This run uses the IHP SG13G2 PDK with a modified .lib file. The gates' delay, capacitance and power values were changed, so the results differ from those of the original IHP SG13G2. The other PDK files (.lef, .gds, wire RC) are unchanged.

## src/rtl/uart_tx_arbiter.sv

```systemverilog
// Round-robin arbiter sharing one UART transmitter among NUM_REQ requesters.
// Optional WAIT-state timeout abort is enabled by defining UART_ARB_TIMEOUT_EN.
module uart_tx_arbiter #(
  parameter int NUM_REQ        = 4,
  parameter int HOLD_CYCLES    = 110,
  parameter int TIMEOUT_CYCLES = 2048
) (
  input  logic                         clk,
  input  logic                         rst,
  input  logic [NUM_REQ-1:0]           req,
  input  logic [8*NUM_REQ-1:0]         req_data,
  output logic [NUM_REQ-1:0]           gnt,
  output logic [NUM_REQ-1:0]           done,
  output logic                         err,
  output logic                         busy,
  output logic [$clog2(NUM_REQ)-1:0]   owner,
  output logic                         tx_new_data,
  output logic [7:0]                   tx_din,
  input  logic                         tx_done
);

  localparam int IW = $clog2(NUM_REQ);
  localparam int HW = $clog2(HOLD_CYCLES + 1);
  localparam logic [HW-1:0] HOLD_LAST = HW'(HOLD_CYCLES - 1);

  typedef enum logic [1:0] {S_IDLE, S_LOAD, S_WAIT} state_t;

  state_t               state_q;
  logic [IW-1:0]        ptr_q, owner_q;
  logic [NUM_REQ-1:0]   gnt_q, done_q;
  logic                 err_q, busy_q, txnew_q, txd_q;
  logic [7:0]           din_q;
  logic [HW-1:0]        hold_q;

`ifdef UART_ARB_TIMEOUT_EN
  localparam int TW = $clog2(TIMEOUT_CYCLES + 1);
  localparam logic [TW-1:0] TO_LAST = TW'(TIMEOUT_CYCLES - 1);
  logic [TW-1:0]        to_q;
`endif

  logic                 found_d;
  logic [IW-1:0]        sel_d, ptr_d;
  logic [7:0]           byte_d;
  int                   idx;

  // Search upward from ptr, wrapping, for the first active request.
  always_comb begin
    found_d = 1'b0;
    sel_d   = '0;
    byte_d  = '0;
    idx     = 0;
    for (int k = 0; k < NUM_REQ; k++) begin
      idx = int'(ptr_q) + k;
      if (idx >= NUM_REQ) idx = idx - NUM_REQ;
      if (!found_d && req[idx]) begin
        found_d = 1'b1;
        sel_d   = IW'(idx);
        byte_d  = req_data[8*idx +: 8];
      end
    end
    ptr_d = (sel_d == IW'(NUM_REQ - 1)) ? '0 : sel_d + IW'(1);
  end

  always_ff @(posedge clk) begin
    if (rst) begin
      state_q <= S_IDLE;
      ptr_q   <= '0;
      owner_q <= '0;
      gnt_q   <= '0;
      done_q  <= '0;
      err_q   <= 1'b0;
      busy_q  <= 1'b0;
      txnew_q <= 1'b0;
      din_q   <= 8'h00;
      hold_q  <= '0;
      txd_q   <= 1'b0;
`ifdef UART_ARB_TIMEOUT_EN
      to_q    <= '0;
`endif
    end else begin
      gnt_q  <= '0;
      done_q <= '0;
      err_q  <= 1'b0;
      txd_q  <= tx_done;
      case (state_q)
        S_IDLE: begin
          if (found_d) begin
            gnt_q   <= NUM_REQ'(1) << sel_d;
            din_q   <= byte_d;
            owner_q <= sel_d;
            ptr_q   <= ptr_d;
            hold_q  <= '0;
            txnew_q <= 1'b1;
            busy_q  <= 1'b1;
            state_q <= S_LOAD;
          end
        end
        S_LOAD: begin
          if (hold_q == HOLD_LAST) begin
            txnew_q <= 1'b0;
            hold_q  <= '0;
`ifdef UART_ARB_TIMEOUT_EN
            to_q    <= '0;
`endif
            state_q <= S_WAIT;
          end else if (hold_q != '1) begin
            hold_q <= hold_q + HW'(1);
          end
        end
        S_WAIT: begin
          // Completion needs a genuine rise; a level already high is not enough.
          if (tx_done && !txd_q) begin
            done_q  <= NUM_REQ'(1) << owner_q;
            busy_q  <= 1'b0;
            hold_q  <= '0;
            state_q <= S_IDLE;
          end
`ifdef UART_ARB_TIMEOUT_EN
          else if (to_q == TO_LAST) begin
            err_q   <= 1'b1;
            busy_q  <= 1'b0;
            hold_q  <= '0;
            state_q <= S_IDLE;
          end else if (to_q != '1) begin
            to_q <= to_q + TW'(1);
          end
`endif
        end
        default: begin
          busy_q  <= 1'b0;
          txnew_q <= 1'b0;
          state_q <= S_IDLE;
        end
      endcase
    end
  end

  assign gnt         = gnt_q;
  assign done        = done_q;
  assign err         = err_q;
  assign busy        = busy_q;
  assign owner       = owner_q;
  assign tx_new_data = txnew_q;
  assign tx_din      = din_q;

endmodule
```

## config.mk

```make
export PLATFORM = ihp-sg13g2
export DESIGN_NAME = uart_tx_arbiter
export DESIGN_NICKNAME = d
export VERILOG_FILES = /design/src/rtl/uart_tx_arbiter.sv
export SDC_FILE = /design/constraint.sdc
export NUM_CORES = 1
export LEC_CHECK = 0
export BUFFER_PORTS_ARGS = -buffer_cell sg13g2_buf_2
export CORE_MARGIN = 20
export CORE_UTILIZATION = 61
export CTS_CLUSTER_DIAMETER = 50
export CTS_CLUSTER_SIZE = 5
export DETAILED_ROUTE_END_ITERATION = 6
export LIB_FILES = /design/modified/sg13g2_stdcell_typ_1p20V_25C.lib
export PLACE_DENSITY_LB_ADDON = 0.05
export SYNTH_ARGS = -nofsm -noshare
export SYNTH_HDL_FRONTEND = slang
export SYNTH_SLANG_ARGS = --single-unit
```

## constraint.sdc

```tcl
create_clock -name clk -period 2.3 [get_ports clk]
set_input_delay 0.23 -clock clk [delete_from_list [all_inputs] [get_ports clk]]
set_output_delay 0.23 -clock clk [all_outputs]
set_load 0.01 [all_outputs]
```

## ihp-sg13g2_excerpts/config.mk

```make
# From ihp-sg13g2/config.mk (excerpt)
# The design's config.mk overrides what is set with ?=.
export DONT_USE_CELLS += \
sg13g2_lgcp_1 \
sg13g2_sighold \
sg13g2_slgcp_1 \
sg13g2_dfrbp_2
export IO_PLACER_V ?= Metal2
export IO_PLACER_H ?= Metal3
export MIN_ROUTING_LAYER    ?= Metal2
export MAX_ROUTING_LAYER    ?= Metal5
```

## ihp-sg13g2_excerpts/tech.lef

```lef
# From ihp-sg13g2/lef/sg13g2_tech.lef (excerpt)
LAYER Metal2
  TYPE ROUTING ;
  DIRECTION VERTICAL ;
  PITCH 0.48 ;
  WIDTH 0.20 ;
END Metal2
LAYER Metal3
  TYPE ROUTING ;
  DIRECTION HORIZONTAL ;
  PITCH 0.42 ;
  WIDTH 0.20 ;
END Metal3
LAYER Metal4
  TYPE ROUTING ;
  DIRECTION VERTICAL ;
  PITCH 0.48 ;
  WIDTH 0.20 ;
END Metal4
LAYER Metal5
  TYPE ROUTING ;
  DIRECTION HORIZONTAL ;
  PITCH 0.42 ;
  WIDTH 0.20 ;
END Metal5
# From ihp-sg13g2/lef/sg13g2_stdcell.lef (excerpt)
SITE CoreSite
  CLASS CORE ;
  SIZE 0.48 BY 3.78 ;
END CoreSite
```

## ihp-sg13g2_excerpts/setRC.tcl

```tcl
# From ihp-sg13g2/setRC.tcl (excerpt)
# Resistance in kohm and capacitance in pF, per um of wire. Final timing uses extracted values instead.
set_layer_rc -layer Metal2 -resistance 2.53519E-03 -capacitance 1.69121E-04
set_layer_rc -layer Metal3 -resistance 1.54329E-03 -capacitance 1.82832E-04
set_layer_rc -layer Metal4 -resistance 6.31424E-04 -capacitance 1.66454E-04
set_layer_rc -layer Metal5 -resistance 6.84051E-04 -capacitance 8.57431E-05
set_wire_rc -signal -resistance 2.07259E-03 -capacitance 1.73072E-04
set_wire_rc -clock -resistance 2.48603E-03 -capacitance 1.44812E-04
```

## ihp-sg13g2_excerpts/modified/cells.lib

```liberty
/* modified .lib (not the original values) */
/* An excerpt, not the whole library; the values are the modified ones that the flow read. It holds,
   for a selection of cell families, the type with the most total area after synthesis of run 1. It
   also covers part of the worst setup path after layout of run 1. Delay tables are given for some
   arcs of that path, cut to the rows and columns near its slews and loads. Of an arc's conditions,
   only those that set its delay on the path are kept. Further tables are examples, with their first
   few index points only. Other cells, attributes and tables are omitted. */
/* /design/modified/sg13g2_stdcell_typ_1p20V_25C.lib (modified) */
library (sg13g2_stdcell_typ_1p20V_25C) {
  delay_model : table_lookup;
  capacitive_load_unit (1,pf);
  leakage_power_unit : "1pW";
  time_unit : "1ns";
  voltage_unit : "1V";
  input_threshold_pct_fall : 50;
  input_threshold_pct_rise : 50;
  nom_voltage : 1.2;
  output_threshold_pct_fall : 50;
  output_threshold_pct_rise : 50;
  slew_lower_threshold_pct_fall : 20;
  slew_lower_threshold_pct_rise : 20;
  slew_upper_threshold_pct_fall : 80;
  slew_upper_threshold_pct_rise : 80;
  power_lut_template (POWER_7x7ds1) {
    variable_1 : input_transition_time;
    variable_2 : total_output_net_capacitance;
  }
  lu_table_template (TIMING_DELAY_7x7ds1) {
    variable_1 : input_net_transition;
    variable_2 : total_output_net_capacitance;
  }
  power_lut_template (passive_POWER_7x1ds1) {
    variable_1 : input_transition_time;
  }
  cell (sg13g2_a21oi_1) {
    area : 9.072;
    cell_leakage_power : 200.335;
    pin (Y) {
      direction : "output";
      function : "!((A1*A2)+B1)";
      timing () {
        related_pin : "A2";
        timing_sense : negative_unate;
        timing_type : combinational;
        cell_rise (TIMING_DELAY_7x7ds1) {
          index_1 ("0.0186, 0.0966, 0.174");
          index_2 ("0.001, 0.0234");
          values ( \
            "0.0461542, 0.156619", \
            "0.0698246, 0.184495", \
            "0.0841142, 0.20788" \
          );
        }
      }
    }
    pin (A1) {
      direction : "input";
      capacitance : 0.00358656;
    }
    pin (A2) {
      direction : "input";
      capacitance : 0.00362889;
    }
    pin (B1) {
      direction : "input";
      capacitance : 0.00342517;
    }
  }
  cell (sg13g2_and2_1) {
    area : 9.072;
    cell_leakage_power : 244.946;
    pin (X) {
      direction : "output";
      function : "(A*B)";
      timing () {
        related_pin : "A";
        timing_sense : positive_unate;
        timing_type : combinational;
        cell_rise (TIMING_DELAY_7x7ds1) {
          index_1 ("0.0186, 0.0966, 0.174");
          index_2 ("0.001, 0.0234, 0.039");
          values ( \
            "0.0543639, 0.110767, 0.146604", \
            "0.0807595, 0.137961, 0.173735", \
            "0.098081, 0.15596, 0.191919" \
          );
        }
      }
    }
    pin (A) {
      direction : "input";
      capacitance : 0.00305107;
    }
    pin (B) {
      direction : "input";
      capacitance : 0.00304334;
    }
  }
  cell (sg13g2_buf_1) {
    area : 7.2576;
    cell_leakage_power : 234.975;
    pin (X) {
      direction : "output";
      function : "A";
      timing () {
        related_pin : "A";
        timing_sense : positive_unate;
        timing_type : combinational;
        cell_rise (TIMING_DELAY_7x7ds1) {
          index_1 ("0.174, 0.3294");
          index_2 ("0.0234, 0.039, 0.0648");
          values ( \
            "0.175902, 0.220773, 0.294867", \
            "0.208785, 0.253572, 0.327331" \
          );
        }
      }
    }
    pin (A) {
      direction : "input";
      capacitance : 0.00271607;
    }
  }
  cell (sg13g2_dfrbpq_1) {
    area : 48.9888;
    cell_leakage_power : 1087.4;
    pin (Q) {
      direction : "output";
      function : "IQ";
      timing () {
        related_pin : "CLK";
        timing_sense : non_unate;
        timing_type : rising_edge;
        cell_rise (TIMING_DELAY_7x7ds1) {
          index_1 ("0.0186, 0.0966");
          index_2 ("0.039, 0.0648");
          values ( \
            "0.336387, 0.427662", \
            "0.38498, 0.4758" \
          );
        }
      }
    }
    pin (CLK) {
      direction : "input";
      capacitance : 0.00243732;
      internal_power () {
        rise_power (passive_POWER_7x1ds1) {
          index_1 ("0.0186, 0.0966");
          values ( \
            "0.0118201, 0.0114067" \
          );
        }
      }
    }
    pin (D) {
      direction : "input";
      capacitance : 0.00124927;
    }
    pin (RESET_B) {
      direction : "input";
      capacitance : 0.00447626;
    }
    ff (IQ,IQN) {
      clear : "RESET_B'";
      clocked_on : "CLK";
      next_state : "D";
    }
  }
  cell (sg13g2_inv_1) {
    area : 5.4432;
    cell_leakage_power : 141.757;
    pin (Y) {
      direction : "output";
      function : "!(A)";
      timing () {
        related_pin : "A";
        timing_sense : negative_unate;
        timing_type : combinational;
        cell_rise (TIMING_DELAY_7x7ds1) {
          index_1 ("0.0186, 0.0966, 0.174");
          index_2 ("0.001, 0.0234");
          values ( \
            "0.0234438, 0.0967825", \
            "0.0454101, 0.145212", \
            "0.0563836, 0.183574" \
          );
        }
      }
    }
    pin (A) {
      direction : "input";
      capacitance : 0.0026954;
    }
  }
  cell (sg13g2_mux2_1) {
    area : 18.144;
    cell_leakage_power : 344.875;
    pin (X) {
      direction : "output";
      function : "(!S*A0)+(S*A1)";
      timing () {
        related_pin : "A0";
        timing_sense : positive_unate;
        timing_type : combinational;
        cell_rise (TIMING_DELAY_7x7ds1) {
          index_1 ("0.0186, 0.0966");
          index_2 ("0.001, 0.0234, 0.039");
          values ( \
            "0.0948702, 0.179673, 0.232977", \
            "0.137516, 0.222718, 0.276138" \
          );
        }
      }
    }
    pin (A0) {
      direction : "input";
      capacitance : 0.00294738;
    }
    pin (A1) {
      direction : "input";
      capacitance : 0.00305769;
    }
    pin (S) {
      direction : "input";
      capacitance : 0.00535333;
    }
  }
  cell (sg13g2_nand3_1) {
    area : 9.072;
    cell_leakage_power : 196.166;
    pin (Y) {
      direction : "output";
      function : "!(A*B*C)";
      timing () {
        related_pin : "A";
        timing_sense : negative_unate;
        timing_type : combinational;
        cell_rise (TIMING_DELAY_7x7ds1) {
          index_1 ("0.0186, 0.0966, 0.174");
          index_2 ("0.001, 0.0234, 0.039");
          values ( \
            "0.0202387, 0.0706159, 0.104775", \
            "0.0389424, 0.104571, 0.139828", \
            "0.0482236, 0.131553, 0.170873" \
          );
        }
      }
      internal_power () {
        related_pin : "C";
        rise_power (POWER_7x7ds1) {
          index_1 ("0.0186, 0.0966, 0.174");
          index_2 ("0.001, 0.0234, 0.039");
          values ( \
            "0.00181613, 0.00182533, 0.00179474", \
            "0.00165218, 0.00174294, 0.00173846", \
            "0.00169843, 0.00169939, 0.00172393" \
          );
        }
      }
    }
    pin (A) {
      direction : "input";
      capacitance : 0.00273578;
    }
    pin (B) {
      direction : "input";
      capacitance : 0.00285902;
    }
    pin (C) {
      direction : "input";
      capacitance : 0.00283021;
    }
  }
  cell (sg13g2_nor2b_1) {
    area : 9.072;
    cell_leakage_power : 165.428;
    pin (Y) {
      direction : "output";
      function : "!(A+!B_N)";
      timing () {
        related_pin : "A";
        timing_sense : negative_unate;
        timing_type : combinational;
        cell_rise (TIMING_DELAY_7x7ds1) {
          index_1 ("0.0186, 0.0966");
          index_2 ("0.001, 0.0234");
          values ( \
            "0.0370881, 0.176492", \
            "0.0611668, 0.213528" \
          );
        }
      }
    }
    pin (A) {
      direction : "input";
      capacitance : 0.00301118;
    }
    pin (B_N) {
      direction : "input";
      capacitance : 0.00233391;
    }
  }
  cell (sg13g2_o21ai_1) {
    area : 9.072;
    cell_leakage_power : 160.833;
    pin (Y) {
      direction : "output";
      function : "!((A1+A2)*B1)";
      timing () {
        related_pin : "B1";
        timing_sense : negative_unate;
        timing_type : combinational;
        when : "(!A1 * A2)";
        cell_fall (TIMING_DELAY_7x7ds1) {
          index_1 ("0.0966, 0.174, 0.3294");
          index_2 ("0.0234, 0.039");
          values ( \
            "0.184694, 0.257752", \
            "0.222497, 0.300512", \
            "0.280791, 0.372148" \
          );
        }
      }
      internal_power () {
        related_pin : "B1";
        rise_power (POWER_7x7ds1) {
          index_1 ("0.0186, 0.0966, 0.174");
          index_2 ("0.001, 0.0234");
          values ( \
            "0.00176066, 0.00229458", \
            "0.00160122, 0.0020492", \
            "0.00175537, 0.00189881" \
          );
        }
      }
    }
    pin (A1) {
      direction : "input";
      capacitance : 0.00293325;
    }
    pin (A2) {
      direction : "input";
      capacitance : 0.00290632;
    }
    pin (B1) {
      direction : "input";
      capacitance : 0.00279238;
    }
  }
  cell (sg13g2_or3_1) {
    area : 12.7008;
    cell_leakage_power : 184.104;
    pin (X) {
      direction : "output";
      function : "(A+B+C)";
      timing () {
        related_pin : "A";
        timing_sense : positive_unate;
        timing_type : combinational;
        cell_rise (TIMING_DELAY_7x7ds1) {
          index_1 ("0.0186, 0.0966");
          index_2 ("0.001, 0.0234, 0.039");
          values ( \
            "0.0819866, 0.16789, 0.223402", \
            "0.133911, 0.220316, 0.275777" \
          );
        }
      }
    }
    pin (A) {
      direction : "input";
      capacitance : 0.0031909;
    }
    pin (B) {
      direction : "input";
      capacitance : 0.00310898;
    }
    pin (C) {
      direction : "input";
      capacitance : 0.00295579;
    }
  }
  cell (sg13g2_tiehi) {
    area : 7.2576;
    cell_leakage_power : 88.2605;
    pin (L_HI) {
      direction : "output";
      function : "1";
    }
  }
  cell (sg13g2_xnor2_1) {
    area : 14.5152;
    cell_leakage_power : 352.528;
    pin (Y) {
      direction : "output";
      function : "!(A^B)";
      timing () {
        related_pin : "A";
        timing_sense : non_unate;
        timing_type : combinational;
        cell_rise (TIMING_DELAY_7x7ds1) {
          index_1 ("0.0186, 0.0966, 0.174");
          index_2 ("0.001, 0.0234, 0.039");
          values ( \
            "0.056028, 0.192007, 0.284637", \
            "0.0843959, 0.22514, 0.318145", \
            "0.102019, 0.253758, 0.347566" \
          );
        }
      }
    }
    pin (A) {
      direction : "input";
      capacitance : 0.00573423;
    }
    pin (B) {
      direction : "input";
      capacitance : 0.00519008;
    }
  }
}
```

Results with the modified .lib:
# Cells and area after synthesis of run 1, for the excerpt's cell types
[synth_cell_usage]
columns = ["cell_type", "count", "area_um2"]
rows = [
  ["dfrbpq_1", 32, 1567.6],
  ["o21ai_1", 46, 417.3],
  ["nand3_1", 41, 372.0],
  ["a21oi_1", 40, 362.9],
  ["and2_1", 24, 217.7],
  ["nor2b_1", 16, 145.2],
  ["buf_1", 16, 116.1],
  ["inv_1", 13, 70.8],
  ["or3_1", 5, 63.5],
  ["mux2_1", 1, 18.1],
  ["xnor2_1", 1, 14.5],
  ["tiehi", 1, 7.3],
  ["types not in the excerpt (22)", 105, 1153.9],
  ["total", 341, 4526.9],
]

# Slew, load and delay along the final worst setup path of run 1
# With extracted wires. A load is pins plus wire; the timer also models wire resistance, so a delay can differ from the table's value at that load.
[layout_path_start]
kind = "reg2reg"
launch_clk_at_ns = 0.2273
[layout_arcs]
columns = ["cell_type", "pins", "edge_in_out", "input_wire_delay_ns", "input_slew_ns", "load_pF", "arc_delay_ns"]
rows = [
  ["dfrbpq_1", "CLK -> Q", "rise -> rise", 0.0000, 0.0346, 0.0396, 0.3479],
  ["buf_1", "A -> X", "rise -> rise", 0.0011, 0.2103, 0.0374, 0.2238],
  ["o21ai_1", "B1 -> Y", "rise -> fall", 0.0003, 0.1632, 0.0252, 0.2262],
  ["buf_1", "A -> X", "fall -> fall", 0.0002, 0.1906, 0.0322, 0.1916],
  ["nand3_1", "A -> Y", "fall -> rise", 0.0004, 0.1098, 0.0032, 0.0473],
  ["nand4_1", "D -> Y", "rise -> fall", 0.0000, 0.0358, 0.0084, 0.1163],
  ["a21oi_1", "A2 -> Y", "fall -> rise", 0.0001, 0.1042, 0.0155, 0.1461],
  ["a21oi_1", "A2 -> Y", "rise -> fall", 0.0004, 0.1343, 0.0028, 0.0760],
]
[layout_path_end]
t_arrival_ns = 1.6050
required_ns = 2.3821
slack_ns = 0.7771

Results with the modified .lib:
==> summary.txt, run 1 <==
Timing
  – TNS Setup: 0 ns
  – Worst rel slew slack: 85.66%
  – Final setup margin: about 0.8 ns
  – Final min period: 1.523 ns
  – Slew @ Worst Pin: 0.3595 ns
  – Number of max-fanout violations in the final report: 0
  – Hold slack: 0.1866 ns
  – Max-slew violation count: 0
  – Fmax: 656.6 MHz
  – Layout Skew: 0.005392 ns
  – Final Cycle Share: 66.21%
  – Setup violation total in the final timing report: 0
  – Final Hold Fails: 0
  – RSZ-0062 raised after global routing: no

Placed design
  – Number of instances in the placed design: 434
  – DP HPWL: 8076 um
  – PortBufs: 58
  – Pre-CTS setup slack: 0.7109 ns
  – Routability cong.: 0.5173

Power
  – VDD IR max: 0.003075 V
  – Comb pwr share: roughly a fifth
  – PwrDens: roughly 260 nW/um^2
  – Clk network pwr share: 16.3%
  – Reg power frac: 63.6%
  – Switching Power: 0.0003257 W
  – Internal power: approximately 0.0011 W
  – Sw frac: roughly a quarter
  – Cell leakage power: 228.6 nW
  – Total Power: 0.001383 W

Layout
  – Nets: a little under 500
  – Share of cells above drive strength 1: 16.48%
  – Commonest non-fill, non-tap cell in the layout: buf_2
  – ANT cells: 0
  – Fin cells: about 440
  – Synth-to-Final Area Change: 19.12%
  – Most frequent cells in the layout: buf_2 (58), o21ai_1 (46), nand3_1 (41)

Yosys
  – Synthesis-stage register bit count: 32
  – Post-Syn Area per Cell: 13.28 um^2
  – Mapped Area: approximately 4500 um^2
  – Warning count from the yosys run: 1
  – Largest cells by area after synthesis: dfrbpq_1 (35%), o21ai_1 (9.2%), nand3_1 (8.2%)
  – Leading area contributor after synthesis: dfrbpq_1
  – Mapped Cells: 341
  – Top cell type's share of synthesized area: 34.63%
  – Netlist cell types: 34
  – Sequential area share after synthesis: between 30 and 40%

Global route
  – First-pass GRT wire length: 15750 um
  – GRT Overall Usage: ~8.6%
  – Antenna violations before repair: 0
  – Vias in the first global route: 2688
  – Largest net degree at the start of global routing: 9
  – Gr ovfl total: 0

Detailed routing
  – Via count: 2689
  – DRC Markers: 0
  – Detail Route Metal4 WL: 351 um
  – Routed WL: 9795 um
  – Iteration count of the initial detailed-routing pass: 4
  – Routed Metal2 length: between 4000 and 5000 um
  – 1st-iter DRT viols: approximately 160
  – Wire per inst: 22.11 um
  – Final antenna-violating net count: 0
  – Via density: 6.070
  – Metal3 WL: 4614 um

Die
  – Die Wd: 126.1 um
  – Die ar.: 15910 um^2
  – Row count: 22
  – Num ports: 60
  – Core ar.: 7145 um^2
  – Die height: 126.1 um
  – Starting Density: 63.36%
  – Tap cells: 0

Clock network
  – TritonCTS clock tree: done
  – Max clock buf depth: 2
  – Clk Latency, worst-skew pair: roughly 0.23 ns
  – Post-CTS sizing: 0
  – H-tree lvl count: 3
  – Root Buffer: buf_4
  – CTS buffer count: 9
  – Worst-path clk slew: 0.04 ns
  – Post-CTS Setup Bufs: 0
  – CTS Hold Bufs: 0
  – Clock sinks: 32

Worst setup path
  – Critical path endpoint: tx_din[5]
  – Reg2reg end: tx_din[5]
  – CP Launch Point: ptr_q[1]
  – WS Path Type: reg -> reg
  – Worst r2r src: ptr_q[1]
  – Max Fanout on Critical Path: 7
  – Cells on worst reg2reg path: 7
  – Worst Path Arrival: 1.60 ns
  – R2r setup slk: 0.78 ns
  – Startpoint types: register
  – CP Data Required Time: approximately 2.4 ns
  – Crit path capture type: register

Job
  – Max Cap Violations: 0

Worst hold path
  – Worst min path class: in -> reg

Status
  – Outcome: complete, no violations
==> registers in the layout, indices dropped and copies added (netlist names) <==
signal and count:
tx_din 8, hold_q 7, done 4, gnt 4
owner 2, ptr_q 2, state_q 2, busy 1
tx_new_data 1, txd_q 1
==> stage by stage <==
step           instance area [um^2]  utilization, %
2_1_floorplan                  4752               -
3_5_place_dp                   5262           73.64
3_3_place_gp                   5262           73.64
5_1_grt                        5392           75.47
4_1_cts                        5392           75.47
6_report                       5392           75.47
==> cell usage after synthesis, drive strengths merged <==
master / count
a21o: 10
a21oi: 41
a221oi: 15
a22oi: 1
and2: 24
and3: 2
buf: 24
dfrbpq: 32
inv: 14
mux2: 1
nand2: 10
nand2b: 5
nand3: 41
nand3b: 6
nand4: 13
nor2: 18
nor2b: 17
nor3: 5
nor4: 5
o21ai: 46
or2: 2
or3: 5
or4: 1
tiehi: 1
tielo: 1
xnor2: 1
==> critical path, stage by stage (launching register included) <==
cell and delay [ns]:
dfrbpq_1 0.35, buf_1 0.22, o21ai_1 0.23, buf_1 0.19, nand3_1 0.05, nand4_1 0.12
a21oi_1 0.15, a21oi_1 0.08
==> power by group through the flow <==
stage | registers, W | clock network [W] | logic, W
6_report | 0.000879 | 0.000225 | 0.000279
5_1_grt | 0.000881 | 0.000257 | 0.000311
4_1_cts | 0.000879 | 0.000233 | 0.000275
3_5_place_dp | 0.000887 | 0 | 0.000273
3_3_place_gp | 0.000886 | 0 | 0.000267
2_1_floorplan | 0.000885 | 0 | 0.000177
==> logic make-up (layout without fill, tap and decap cells) <==
| logic type | Yosys count | after routing | synth area share (%) |
|---|---|---|---|
| flops | 32 | 32 | 34.63 |
| mux | 1 | 1 | 0.4008 |
| other cells | 2 | 33 | 0.3206 |
| simple gates | 154 | 154 | 32.34 |
| buf+inv | 38 | 109 | 6.573 |
| xor+xnor | 1 | 1 | 0.3206 |
| compound gates | 113 | 113 | 25.41 |
==> routing by layer <==
layer,vias up,GRT usage [%],share of wire (%)
Metal3,80,14.05,47
Metal2,1173,21.45,49
Metal1,1436,-,-
Metal5,-,0,0
Metal4,0,0,3.6
==> worst min path at each step <==
stage | endpoint | depth (start not counted) | from | slack, ns
after floorplan | gnt[0] | 1 | rst | 0.30
after CTS | txd_q | 2 | tx_done | 0.18
after global placement | done[3] | 1 | owner[0] | 0.34
final | txd_q | 2 | tx_done | 0.19
after global routing | txd_q | 2 | tx_done | 0.17
after detailed placement | done[3] | 1 | owner[0] | 0.34
==> area by class of cell <==
class                           instances  area, um^2
Tie cell                               33       239.5
Inverter                               14       78.02
Multi-Input combinational cell        269        2647
Timing Repair Buffer                   86       729.4
Clock buffer                            9       130.6
Fill cell                             361        1753
Sequential cell                        32        1568
Note: power is estimated with default switching activity, not from simulation.
==> run 2: changes to the inputs <==
- ABC_AREA: default -> 1
- CORE_UTILIZATION: 61 -> 55
- clock period: 2.3 -> 1.55 ns (I/O delays scaled with it)
Results with the modified .lib:
==> run 2 against run 1 <==
Register-to-register slack got worse by 0.61 ns. Sequential cell count unchanged. Non-clock buffer count fell by 9. Largest power group unchanged. Count of clock-buffer cells in the layout did not move. Hold slack worse by 0.080 ns. Area after synthesis down 8.1%. Design area shrank 6.5%. Global-route usage down 1.8 points. Sequential share of layout area rose by 2.0 points. Clock skew about the same. Die area up 1.3%.
==> summary.txt, run 2 <==
Timing
  – Final Cycle Share: 89.37%
  – Fmax: 721.9 MHz
  – Slew @ Worst Pin: 0.1961 ns
  – RSZ-0062 raised after global routing: no
  – Setup violation total in the final timing report: 0
  – Worst rel slew slack: 92.18%
  – Final Hold Fails: 0
  – Final min period: 1.385 ns
  – Max-slew violation count: 0
  – Number of max-fanout violations in the final report: 0
  – Layout Skew: 0.005053 ns
  – TNS Setup: 0 ns

Die
  – Die ar.: 16120 um^2
  – Tap cells: 0
  – Num ports: 60
  – Starting Density: 57.90%
  – Core ar.: ~7000 um^2
  – Die Wd: 127.0 um
  – Row count: 22
  – Die height: 127.0 um

Layout
  – Synth-to-Final Area Change: 21.24%
  – Commonest non-fill, non-tap cell in the layout: nand2_1
  – Fill count: a little over 400
  – ANT cells: 0
  – Nets: between 400 and 500
  – Most frequent cells in the layout: nand2_1 (109), buf_2 (63), inv_1 (39)
  – Final Instance Area: approximately 5000 um^2
  – Max reg flops: 8
  – Fin cells: 456
  – Share of cells above drive strength 1: roughly a fifth
  – Fin util: 70.20%

Worst setup path
  – Reg2reg end: tx_din[4]
  – Startpoint types: register
  – Critical path endpoint: tx_din[4]
  – Worst Path Arrival: 1.47 ns
  – Cells on worst reg2reg path: 9
  – R2r setup slk: 0.16 ns
  – CP Data Required Time: between 1.5 and 2 ns
  – Crit path capture type: register
  – Max Fanout on Critical Path: 8
  – Worst r2r src: ptr_q[0]
  – WS Path Type: reg -> reg
  – CP Launch Point: ptr_q[0]

Clock network
  – CTS buffer count: 9
  – Max clock buf depth: 2
  – Worst-path clk slew: 0.04 ns
  – Clk Latency, worst-skew pair: around 0.23 ns
  – Root Buffer: buf_4
  – CTS Hold Bufs: 0
  – H-tree lvl count: 3
  – TritonCTS clock tree: done
  – Clock sinks: 32

Global route
  – Largest net degree at the start of global routing: 9
  – GRT Overall Usage: about 7%
  – Vias in the first global route: between 2000 and 2500
  – Antenna violations before repair: 0
  – First-pass GRT wire length: 12640 um
  – Gr ovfl total: 0

Status
  – Outcome: complete, no violations

Placed design
  – Number of instances in the placed design: between 400 and 500
  – Routability cong.: about 0.54
  – Cell Area, Placed: 4890 um^2
  – DP HPWL: around 6600 um
  – PortBufs: 58

Yosys
  – XOR/XNOR Fraction of Synth Area: approximately 1.0%
  – Mapped Cells: around 350
  – Sequential area share after synthesis: 37.68%
  – Netlist cell types: 27
  – Largest cells by area after synthesis: dfrbpq_1 (38%), nand2_1 (19%), o21ai_1 (8.3%)
  – Largest family of logic cells by synthesized area: simple AND/OR/NAND/NOR gates
  – Main synth FF type: dfrbpq_1
  – Count leader, synth: nand2_1
  – Leading area contributor after synthesis: dfrbpq_1
  – Mapped Area: 4160 um^2
  – Compound-gate portion of the synthesized area: 14.17%
  – Simple-Gate Fraction of Synth Area: 37.29%
  – Post-Syn Area per Cell: 11.75 um^2
  – Top cell type's share of synthesized area: 37.68%
  – Warning count from the yosys run: 1
  – Top cells by count, synth: nand2_1 (109), inv_1 (39), o21ai_1 (38)
  – Synthesis-stage register bit count: 32
  – Post-synthesis mux area share: 0%

Detailed routing
  – Wire per inst: 17.32 um
  – DRC Markers: 0
  – Routed WL: between 7000 and 8000 um
  – 1st-iter DRT viols: 86
  – Via density: 5.121
  – Final antenna-violating net count: 0
  – Via count: 2335
  – Iteration count of the initial detailed-routing pass: 4

Worst hold path
  – Worst min path class: in -> reg

Power
  – VDD IR max: 0.01344 V
  – Cell leakage power: ~260 nW
  – PwrDens: approximately 660 nW/um^2

Job
  – Max Cap Violations: 0
-- run 2: cell count changes in the layout (fill, tap and decap cells not counted), sizes merged, moves of 9 or more --
cell / before / now
nor2: 18 / 31
inv: 14 / 43
a21o: 10 / 0
a21oi: 41 / 27
buf: 95 / 86
nand2: 10 / 116
nand3: 41 / 20
a221oi: 15 / 0
and2: 24 / 0
-- run 2: stage by stage --
| step | hold slack [ns] | setup slack, ns | power, W |
|---|---|---|---|
| after floorplan | 0.2212 | 0.4283 | 0.002610 |
| after global placement | 0.3200 | 0.1222 | 0.002967 |
| after detailed placement | 0.3277 | 0.08968 | 0.002987 |
| after CTS | 0.09540 | 0.06375 | 0.003333 |
| after global routing | 0.08657 | 0.02313 | 0.003598 |
| final | 0.1064 | 0.1647 | 0.003335 |
-- run 2: what timing repair did --
item                                    CTS  global route
gates resized for setup                   0             3
setup buffers                             0             2
endpoints found under the setup margin    0             8
-- run 2: final cells by class --
| cell class | instances | area [um^2] | area share, % |
|---|---|---|---|
| inverter | 43 | 248.6 | 4.928 |
| sequential | 32 | 1568 | 31.08 |
| multi-input combinational | 262 | 2185 | 43.31 |
| tie | 33 | 239.5 | 4.748 |
| timing repair buffer | 77 | 673.1 | 13.35 |
| clock buffer | 9 | 130.6 | 2.590 |
-- run 2: cells by family after synthesis --
family / Yosys count
compound gates: 65
xor+xnor: 3
simple gates: 194
flops: 32
buf+inv: 58
other cells: 2
-- run 2: how the worst min path moves through the flow --
| stage | cells past startpoint | endpoint | slack [ns] | from |
|---|---|---|---|---|
| after global routing | 2 | hold_q[0] | 0.09 | rst |
| after floorplan | 1 | gnt[1] | 0.22 | rst |
| after detailed placement | 2 | busy | 0.33 | busy |
| after global placement | 2 | busy | 0.32 | busy |
| after CTS | 2 | state_q[1] | 0.1 | rst |
| final | 2 | hold_q[0] | 0.11 | rst |
-- run 2: worst max-delay path: stages (launching register included) --
cell and delay (ns):
dfrbpq_1 0.28, buf_1 0.16, buf_1 0.17, buf_2 0.15
buf_1 0.16, o21ai_1 0.11, nand2_1 0.04, nand3_1 0.07
nor2b_1 0.07, nor2_1 0.04
-- run 2: power by group --
part | switching, W | total [W] | internal, W
registers | 0.0000806 | 0.00159 | 0.00151
clock network | 0.000171 | 0.000335 | 0.000165
logic | 0.000942 | 0.00141 | 0.000464
-- run 2: layer usage --
layer | global-route usage (%) | wire (um) | up-vias
Metal5 | 0 | 0 | -
Metal4 | 0 | 98 | 0
Metal3 | 11.99 | 3741 | 36
Metal2 | 15.99 | 4060 | 983
Metal1 | - | - | 1316
==> run 3: changes to the inputs <==
- MAX_ROUTING_LAYER: default -> Metal4
Results with the modified .lib:
==> run 3 against run 2 <==
Sequential cell count unchanged. Maximum frequency down 0.72%. Hold slack worse by 0.0021 ns. First-iteration DRC count up 4.7%.
==> summary.txt, run 3 (same netlist as run 2, synthesis figures left out) <==
Timing
  – Final Cycle Share: 90.03%
  – Layout Skew: 0.007366 ns
  – Number of max-fanout violations in the final report: 0
  – Final min period: roughly 1.4 ns
  – Max-slew violation count: 0
  – Slew @ Worst Pin: 0.2038 ns
  – Worst rel slew slack: 91.87%
  – Final Hold Fails: 0
  – TNS Setup: 0 ns
  – RSZ-0062 raised after global routing: no
  – Setup violation total in the final timing report: 0
  – Fmax: roughly 720 MHz

Global route
  – First-pass GRT wire length: 12640 um
  – Vias in the first global route: roughly 2300
  – Largest net degree at the start of global routing: 9
  – GRT Overall Usage: 9.592%
  – Antenna violations before repair: 0
  – Gr ovfl total: 0

Layout
  – Fin cells: about 460
  – Share of cells above drive strength 1: 18.86%
  – Final Instance Area: 5044 um^2
  – Max reg flops: 8
  – Synth-to-Final Area Change: 21.24%
  – Fill count: 404
  – Most frequent cells in the layout: nand2_1 (109), buf_2 (63), inv_1 (39)
  – Nets: 497
  – Area occupied by multi-input gates: 2185 um^2
  – ANT cells: 0
  – Storage element area: 1568 um^2
  – Commonest non-fill, non-tap cell in the layout: nand2_1

Worst hold path
  – Hold path startpoint: rst
  – Hold path depth: 2
  – Worst min path class: in -> reg
  – WHS Endpoint: hold_q[0]

Worst setup path
  – Max Fanout on Critical Path: 8
  – R2r setup slk: around 0.15 ns
  – WS Path Type: reg -> reg
  – Most numerous cell on the critical path: nand2_1
  – Largest stage delay on the critical path: 0.28 ns
  – Crit path capture type: register
  – Worst Path Arrival: 1.47 ns
  – Cells on worst reg2reg path: 13
  – Reg2reg end: tx_din[6]
  – CP Data Required Time: 1.63 ns
  – Startpoint types: register
  – Worst r2r src: ptr_q[0]
  – CP Cell Sequence: inv_4 -> buf_1 -> nand2_1 -> nand2_2 -> nand2_1 -> nand2_1 -> inv_2 -> nand4_1 -> nand2_2 -> buf_2 -> a21oi_1 -> nor2b_1 -> nor2_1
  – Critical-path cell with the highest stage delay: dfrbpq_1

Clock network
  – CTS Hold Bufs: 0
  – CTS buffer count: 9
  – Clock sinks: 32
  – TritonCTS clock tree: done
  – Clk Latency, worst-skew pair: 0.23 ns
  – Root Buffer: buf_4
  – Worst-path clk slew: 0.04 ns
  – H-tree lvl count: 3
  – Max clock buf depth: 2

Job
  – Max Cap Violations: 0

Detailed routing
  – Via count: 2299
  – Routed WL: 7897 um
  – Wire per inst: 17.32 um
  – Iteration count of the initial detailed-routing pass: 4
  – DRC Markers: 0
  – Final antenna-violating net count: 0
  – 1st-iter DRT viols: 90
  – Via density: about 5.0

Die
  – Die height: 127.0 um
  – Starting Density: slightly below 60%
  – Num ports: 60
  – Die ar.: 16120 um^2
  – Die Wd: 127.0 um
  – Row count: 22
  – Tap cells: 0
  – Core ar.: just over 7000 um^2

Placed design
  – Cell Area, Placed: ~5000 um^2
  – Routability cong.: 0.6733
  – Number of instances in the placed design: 445
  – DP HPWL: roughly 6600 um
  – PortBufs: 58

Power
  – PwrDens: 661.4 nW/um^2
  – Cell leakage power: 259.2 nW
  – Total Power: 0.003336 W
  – VDD IR max: 0.01346 V

Status
  – Outcome: complete, no violations
## run 3: layer usage
layer / vias to the layer above / GRT usage (%) / wire [um]
Metal1: 1318 / - / -
Metal5: - / - / 0
Metal3: 20 / 11.99 / 3714
Metal4: 0 / 0 / 75
Metal2: 961 / 15.99 / 4106
## run 3: worst max path at each step
stage	end	cells past startpoint	startpoint	slack [ns]
floorplan	tx_din[7]	12	ptr_q[0]	0.43
global placement	tx_din[7]	11	ptr_q[0]	0.12
detailed placement	tx_din[7]	11	ptr_q[0]	0.09
CTS	tx_din[7]	11	ptr_q[0]	0.06
global route	tx_din[6]	13	ptr_q[0]	0.02
finish	tx_din[6]	13	ptr_q[0]	0.15
## run 3: repair_timing
action / 4_1_cts / 5_1_grt
setup endpoints to repair: 0 / 8
gates resized for setup: 0 / 3
setup buffers: 0 / 2
## run 3: metrics by stage
stage	util, %	hold slack [ns]	worst slack [ns]
2_1_floorplan	-	0.2212	0.4283
3_3_place_gp	68.06	0.3200	0.1222
3_5_place_dp	68.06	0.3277	0.08968
4_1_cts	69.87	0.09540	0.06375
5_1_grt	70.20	0.08646	0.02312
6_report	70.20	0.1043	0.1546
## run 3: power by group
part / switching (W) / internal [W]
Clock: 0.000172 / 0.000165
Combinational: 0.000943 / 0.000464
Sequential: 0.0000797 / 0.00151
## run 3: area by class of cell
| class | instances | share of cell area (%) |
|---|---|---|
| Clock buffer | 9 | 2.590 |
| Inverter | 43 | 4.928 |
| Multi-Input combinational cell | 262 | 43.31 |
| Sequential cell | 32 | 31.08 |
| Tie cell | 33 | 4.748 |
| Timing Repair Buffer | 77 | 13.35 |
## run 3: worst max-delay path: cells and delay by family, from the launching register on
family | cells | cell delay, ns
AO/OA/AOI/OAI | 1 | 0.06
buffers and inverters | 4 | 0.36
flip-flops | 1 | 0.28
AND/OR/NAND/NOR | 8 | 0.54
